File: config.mk
export PLATFORM = asap7
export DESIGN_NAME = mul_div_unit
export DESIGN_NICKNAME = d
export VERILOG_FILES = /design/src/rtl/mul_div_unit.sv
export SDC_FILE = /design/constraint.sdc
export NUM_CORES = 1
export LEC_CHECK = 0
export BUFFER_PORTS_ARGS = -buffer_cell BUFx2_ASAP7_75t_R
export CAP_MARGIN = 20
export CORE_MARGIN = 1.5
export CORE_UTILIZATION = 45
export CORNER = BC
export DETAILED_ROUTE_END_ITERATION = 12
export PLACE_DENSITY = 0.61
export SETUP_SLACK_MARGIN = 5.0
export SYNTH_ARGS = -nofsm -noshare
export SYNTH_HDL_FRONTEND = slang
export SYNTH_SLANG_ARGS = --single-unit
File: constraint.sdc
# times in ps, capacitances in fF
create_clock -name clk -period 500 [get_ports clk]
set_input_delay 100 -clock clk [delete_from_list [all_inputs] [get_ports clk]]
set_output_delay 100 -clock clk [all_outputs]
set_load 1 [all_outputs]
File: src/rtl/mul_div_unit.sv
// Iterative 32-bit multiply/divide engine (MULT, MULTU, DIV, DIVU) feeding the HI/LO registers.
// Fixed 34-cycle latency: one PREP cycle, 32 shift-add / restoring-divide steps, one FIX cycle.
module mul_div_unit (
    input  logic        clk,
    input  logic        nrst,
    input  logic        start,
    input  logic [1:0]  op,
    input  logic [31:0] a,
    input  logic [31:0] b,
    output logic        busy,
    output logic        done,
    output logic [31:0] hi,
    output logic [31:0] lo
);

    typedef enum logic [2:0] {
        ST_IDLE = 3'd0,
        ST_PREP = 3'd1,
        ST_RUN  = 3'd2,
        ST_FIX  = 3'd3,
        ST_DONE = 3'd4
    } state_t;

    state_t      state_q, state_d;
    logic [1:0]  op_q, op_d;
    logic [31:0] a_q, a_d;
    logic [31:0] b_q, b_d;
    logic [31:0] opnd_q, opnd_d;
    logic [64:0] acc_q, acc_d;
    logic [4:0]  cnt_q, cnt_d;
    logic        neg_res_q, neg_res_d;
    logic        neg_rem_q, neg_rem_d;
    logic        busy_q, busy_d;
    logic        done_q, done_d;
    logic [31:0] hi_q, hi_d;
    logic [31:0] lo_q, lo_d;

    logic        is_mul_s, is_signed_s, sign_a_s, sign_b_s;
    logic [32:0] mul_sum_s, trial_s, diff_s;
    logic [63:0] prod_s;

    function automatic logic [31:0] neg32(input logic [31:0] x);
        return 32'd0 - x;
    endfunction

    assign is_mul_s    = ~op_q[1];
    assign is_signed_s = ~op_q[0];
    assign sign_a_s    = is_signed_s & a_q[31];
    assign sign_b_s    = is_signed_s & b_q[31];

    // Per-iteration datapath: acc holds {33-bit upper part, 32-bit multiplier/quotient shift register}
    always_comb begin
        if (acc_q[0]) begin
            mul_sum_s = acc_q[64:32] + {1'b0, opnd_q};
        end else begin
            mul_sum_s = acc_q[64:32];
        end
        trial_s = {acc_q[63:32], acc_q[31]};
        diff_s  = trial_s - {1'b0, opnd_q};
        if (neg_res_q) begin
            prod_s = 64'd0 - acc_q[63:0];
        end else begin
            prod_s = acc_q[63:0];
        end
    end

    // Next-state and datapath update logic
    always_comb begin
        state_d   = state_q;
        op_d      = op_q;
        a_d       = a_q;
        b_d       = b_q;
        opnd_d    = opnd_q;
        acc_d     = acc_q;
        cnt_d     = cnt_q;
        neg_res_d = neg_res_q;
        neg_rem_d = neg_rem_q;
        hi_d      = hi_q;
        lo_d      = lo_q;

        case (state_q)
            ST_IDLE, ST_DONE: begin
                if (start) begin
                    op_d    = op;
                    a_d     = a;
                    b_d     = b;
                    state_d = ST_PREP;
                end else begin
                    state_d = ST_IDLE;
                end
            end
            ST_PREP: begin
                neg_res_d = sign_a_s ^ sign_b_s;
                neg_rem_d = sign_a_s;
                cnt_d     = 5'd0;
                // Multiplier (|b|) or dividend (|a|) is shifted through the low word
                if (is_mul_s) begin
                    opnd_d = sign_a_s ? neg32(a_q) : a_q;
                    acc_d  = {33'd0, (sign_b_s ? neg32(b_q) : b_q)};
                end else begin
                    opnd_d = sign_b_s ? neg32(b_q) : b_q;
                    acc_d  = {33'd0, (sign_a_s ? neg32(a_q) : a_q)};
                end
                state_d = ST_RUN;
            end
            ST_RUN: begin
                if (is_mul_s) begin
                    acc_d = {1'b0, mul_sum_s, acc_q[31:1]};
                end else if (!diff_s[32]) begin
                    acc_d = {diff_s, acc_q[30:0], 1'b1};
                end else begin
                    acc_d = {trial_s, acc_q[30:0], 1'b0};
                end
                cnt_d = cnt_q + 5'd1;
                if (cnt_q == 5'd31) begin
                    state_d = ST_FIX;
                end else begin
                    state_d = ST_RUN;
                end
            end
            ST_FIX: begin
                if (is_mul_s) begin
                    hi_d = prod_s[63:32];
                    lo_d = prod_s[31:0];
                end else if (b_q == 32'd0) begin
                    hi_d = a_q;
                    lo_d = 32'hFFFF_FFFF;
                end else begin
                    hi_d = neg_rem_q ? neg32(acc_q[63:32]) : acc_q[63:32];
                    lo_d = neg_res_q ? neg32(acc_q[31:0]) : acc_q[31:0];
                end
                state_d = ST_DONE;
            end
            default: begin
                state_d = ST_IDLE;
            end
        endcase

        busy_d = (state_d == ST_PREP) || (state_d == ST_RUN) || (state_d == ST_FIX);
        done_d = (state_d == ST_DONE);
    end

    // State and output registers
    always_ff @(posedge clk or negedge nrst) begin
        if (!nrst) begin
            state_q   <= ST_IDLE;
            op_q      <= 2'd0;
            a_q       <= 32'd0;
            b_q       <= 32'd0;
            opnd_q    <= 32'd0;
            acc_q     <= 65'd0;
            cnt_q     <= 5'd0;
            neg_res_q <= 1'b0;
            neg_rem_q <= 1'b0;
            busy_q    <= 1'b0;
            done_q    <= 1'b0;
            hi_q      <= 32'd0;
            lo_q      <= 32'd0;
        end else begin
            state_q   <= state_d;
            op_q      <= op_d;
            a_q       <= a_d;
            b_q       <= b_d;
            opnd_q    <= opnd_d;
            acc_q     <= acc_d;
            cnt_q     <= cnt_d;
            neg_res_q <= neg_res_d;
            neg_rem_q <= neg_rem_d;
            busy_q    <= busy_d;
            done_q    <= done_d;
            hi_q      <= hi_d;
            lo_q      <= lo_d;
        end
    end

    assign busy = busy_q;
    assign done = done_q;
    assign hi   = hi_q;
    assign lo   = lo_q;

endmodule

==> results.txt <==
----------------------------------------------------
[Drt]
  Wire length on M2 ... 3.46 mm
  Uppermost metal layer occupied by signal nets ... M5
  Post-detailed-route wirelength per cell ... 3.08 µm
  Total length of routed wires ... 9.07 mm
  DRC violations left ... 0
  Number of vias after detailed routing ... 25000
  Routed M4 length ... 1.06 mm
  Iteration-0 DRC count of the detailed router ... roughly 640
  M3 wire length ... 4.35 mm
  Via-per-instance ratio ... 8.49
  Drt pass-1 iters ... 4
  Antenna viol nets, final ... 0

[Synth]
  Avg Synthesized Cell Area ... 0.131 µm²
  Cells after Synth ... roughly 2500
  Register area share after synthesis ... 28.1%
  Number of distinct library cell variants in the gate-level netlist after synthesis ... 57
  Cell area after synthesis ... roughly 320 µm²
  Most area-hungry cell type in the Yosys netlist ... DFFASRHQNx1_ASAP7_75t_R
  Commonest register cell after synthesis ... DFFASRHQNx1_ASAP7_75t_R
  Fraction of registers with async set or reset after synthesis ... 100%
  Cell types with the largest area share after synthesis ... DFFASRHQNx1_ASAP7_75t_R 28%, XNOR2x2_ASAP7_75t_R 12%, AO21x1_ASAP7_75t_R 7.5%
  Count of warnings emitted by yosys ... 1
  Seq cells post-synth ... 238
  Proportion of netlist area held by the largest area contributor ... 28.1%
  Most repeated cell in the gate-level netlist after synthesis ... AO21x1_ASAP7_75t_R
  Commonest cells in the netlist ... 275 x AO21x1_ASAP7_75t_R, 238 x DFFASRHQNx1_ASAP7_75t_R, 231 x XNOR2x2_ASAP7_75t_R

[Place]
  Count of buffers inserted at the top-level ports ... 134
  Weighted congestion reported at the end of routability-driven placement ... 0.615
  Worst setup timing slack at the placement stage ... 97.1 ps
  Placed inst area ... 337 µm²
  HPWL after detailed placement ... 6.88 mm

[Timing]
  Final setup violation count ... 0
  Unrepaired setup endpoints after global routing ... no
  Final-report max-slew violation count ... 0
  Slack of the critical path ... 82.8 ps
  Tightest Pin Transition ... 214 ps
  Endpoints failing hold ... 0
  Slew Limit Headroom ... 33.2%
  Fin crit share ... 83.4%
  Summed negative setup slack over all endpoints ... 0 ps
  Min Tclk post-route ... between 400 and 500 ps
  Fin Clk Skew ... slightly above 7 ps
  Fmax ... 2.40 GHz

[Clocking]
  TritonCTS clock tree ... done
  Count of hold buffers inserted by post-cts repair ... 0
  Total number of H-tree levels ... 1
  Sink count of the clock tree ... 238
  Clock root buffer master ... BUFx8_ASAP7_75t_R
  Clock insertion delay at the later pin of the skew report ... 68 ps
  Total clock buffers created by CTS ... 16
  Post-CTS setup repair buffer count ... 0
  Clock Tree Buf Depth ... 3
  Clock-pin transition on the worst setup and hold timing paths ... 12 ps
  Post-cts resize count ... 0

[Power and ir drop]
  Power density of the placed cells ... about 23000 nW/µm²
  LEAKAGE ... 0.205 µW
  PnR Total Power ... 7900 µW
  Peak ir drop on the vdd network ... 8.98 mV

[Global route]
  Maximum number of pins on one net before global-route repair ... just under 90
  Total routing resource utilization after global routing ... 11.8%
  Wire length of the first global-routing pass ... ~13 mm
  Number of global-route vias before repair ... 21300
  Grt total ovfl ... 0

[Critical path]
  Critical path start-end classification ... flip-flop to flip-flop
  Data arrival time of the worst path ... 466 ps
  Data required, critical path ... 549 ps
  Endpoint kind of the worst setup timing path ... flip-flop
  Maximum fanout count along the critical path ... 25
  CP startpoint kind ... flip-flop

[Finish]
  Post-route cell area ... 344 µm²
  Diode count ... 0
  Fraction of final layout cells sized beyond drive strength 1 ... 38.3%
  Nets ... about 2800
  Synthesis-to-finish area growth ... 6.94%

[Floorplan]
  Total I/O pin count ... ~140
  Die footprint ... 884 µm²
  Horizontal die dimension ... 29.7 µm
  Chip Height ... around 30 µm
  Initial core utilization ... a little under half
  Row Count ... slightly below 100
  Core ar. ... between 700 and 800 µm²

[Hold path]
  Path class of the lowest-slack min-delay path ... input pin to asynchronous set/reset pin

[Job]
  Max-capacitance violation count ... 0

[Status]
  Status ... finished clean

----------------------------------------------------
-- state kept, by name (all words and copies together), names as in the netlist, 2 cells and up --
register / count
a_q: 32
opnd_q: 32
cnt_q: 5
state_q: 2
hi: 32
op_q: 2
b_q: 32
acc_q: 65
lo: 32
-- through the flow --
step                hold slack, ps  instances  util (%)
floorplan                     37.2       2687         -
global placement              38.8       2913      47.7
detailed placement            39.2       2913      47.7
CTS                           36.0       2941      48.7
global route                  30.0       2942      48.7
finish                        34.7       2942      48.7
-- power by group --
part           internal (µW)  switching (µW)  leakage [µW]
clock                    334             293       0.00627
combinational           2930            2460         0.171
sequential              1210             668        0.0276
total                   4480            3420         0.205
-- critical path, stage by stage, from the launching register on --
cell and delay [ps]:
DFFASRHQNx1_ASAP7_75t_R 58, AND5x2_ASAP7_75t_R 38, AND5x2_ASAP7_75t_R 36, AND4x1_ASAP7_75t_R 33, AND4x1_ASAP7_75t_R 35, AND3x1_ASAP7_75t_R 47, NAND2x1_ASAP7_75t_R 62, BUFx3_ASAP7_75t_R 46
AND3x1_ASAP7_75t_R 20, AOI21x1_ASAP7_75t_R 9
-- logic make-up (layout without fill, tap and decap cells) --
group	after synthesis	in the layout	share of synthesized area, %
other	1	238	0.0136
XOR/XNOR	310	310	15.5
adder cells (fa/ha/maj)	40	40	1.68
AO/OA/AOI/OAI	767	767	26.8
flip-flops	238	238	28.1
AND/OR/NAND/NOR	714	714	20.3
buffers and inverters	380	389	7.61
-- path summary, 6_finish.rpt --
path | start | endpoint | slack [ps] | cells past startpoint
worst max-delay path | b_q[1]$_DFFE_PN0P_ | lo[18]$_DFFE_PN0P_ | 83 | 9
worst min-delay path | nrst | b_q[12]$_DFFE_PN0P_ | 35 | 1
worst max register to register | b_q[1]$_DFFE_PN0P_ | lo[18]$_DFFE_PN0P_ | 83 | 9
worst min register to register | cnt_q[4]$_DFFE_PN0P_ | state_q[0]$_DFF_PN0_ | 39 | 1
max in group asynchronous | nrst | hi[19]$_DFFE_PN0P_ | 380 | 2
min in group clk | cnt_q[4]$_DFFE_PN0P_ | state_q[0]$_DFF_PN0_ | 39 | 1
-- layout make-up --
cell class	count	area (µm²)
Clock buffer	22	5.80
Clock inverter	6	1.05
Fill cell	3726	362
Inverter	183	8.18
Multi-Input combinational cell	1831	207
Sequential cell	238	90.2
Tap cell	246	7.17
Tie cell	238	10.4
Timing Repair Buffer	178	14.1
-- per-layer routing --
layer / global-route usage (%) / vias up
M4: 3.40 / 169
M3: 23.5 / 1837
M5: 1.76 / 0
M1: - / 8746
M2: 28.9 / 14200
M7: 0 / -
M6: 0 / 0
-- cells in the final DEF (no fill, tap or decap), types with 40 or more instances in the layout --
cell type | netlist | routed
INVx1_ASAP7_75t_R | 177 | 175
OR3x1_ASAP7_75t_R | 63 | 62
BUFx3_ASAP7_75t_R | 29 | 40
AO221x1_ASAP7_75t_R | 42 | 42
AND4x1_ASAP7_75t_R | 47 | 47
DFFASRHQNx1_ASAP7_75t_R | 238 | 238
AND3x1_ASAP7_75t_R | 110 | 109
NAND2x1_ASAP7_75t_R | 123 | 123
AO21x1_ASAP7_75t_R | 275 | 275
NOR2x1_ASAP7_75t_R | 127 | 127
OA211x2_ASAP7_75t_R | 105 | 105
TIEHIx1_ASAP7_75t_R | 1 | 238
XOR2x2_ASAP7_75t_R | 71 | 71
OR2x2_ASAP7_75t_R | 55 | 55
AOI21x1_ASAP7_75t_R | 77 | 77
OA21x2_ASAP7_75t_R | 101 | 101
XNOR2x2_ASAP7_75t_R | 231 | 231
OAI21x1_ASAP7_75t_R | 40 | 40
BUFx2_ASAP7_75t_R | 146 | 135
AND2x2_ASAP7_75t_R | 146 | 146
(Power assumes the default switching activity.)
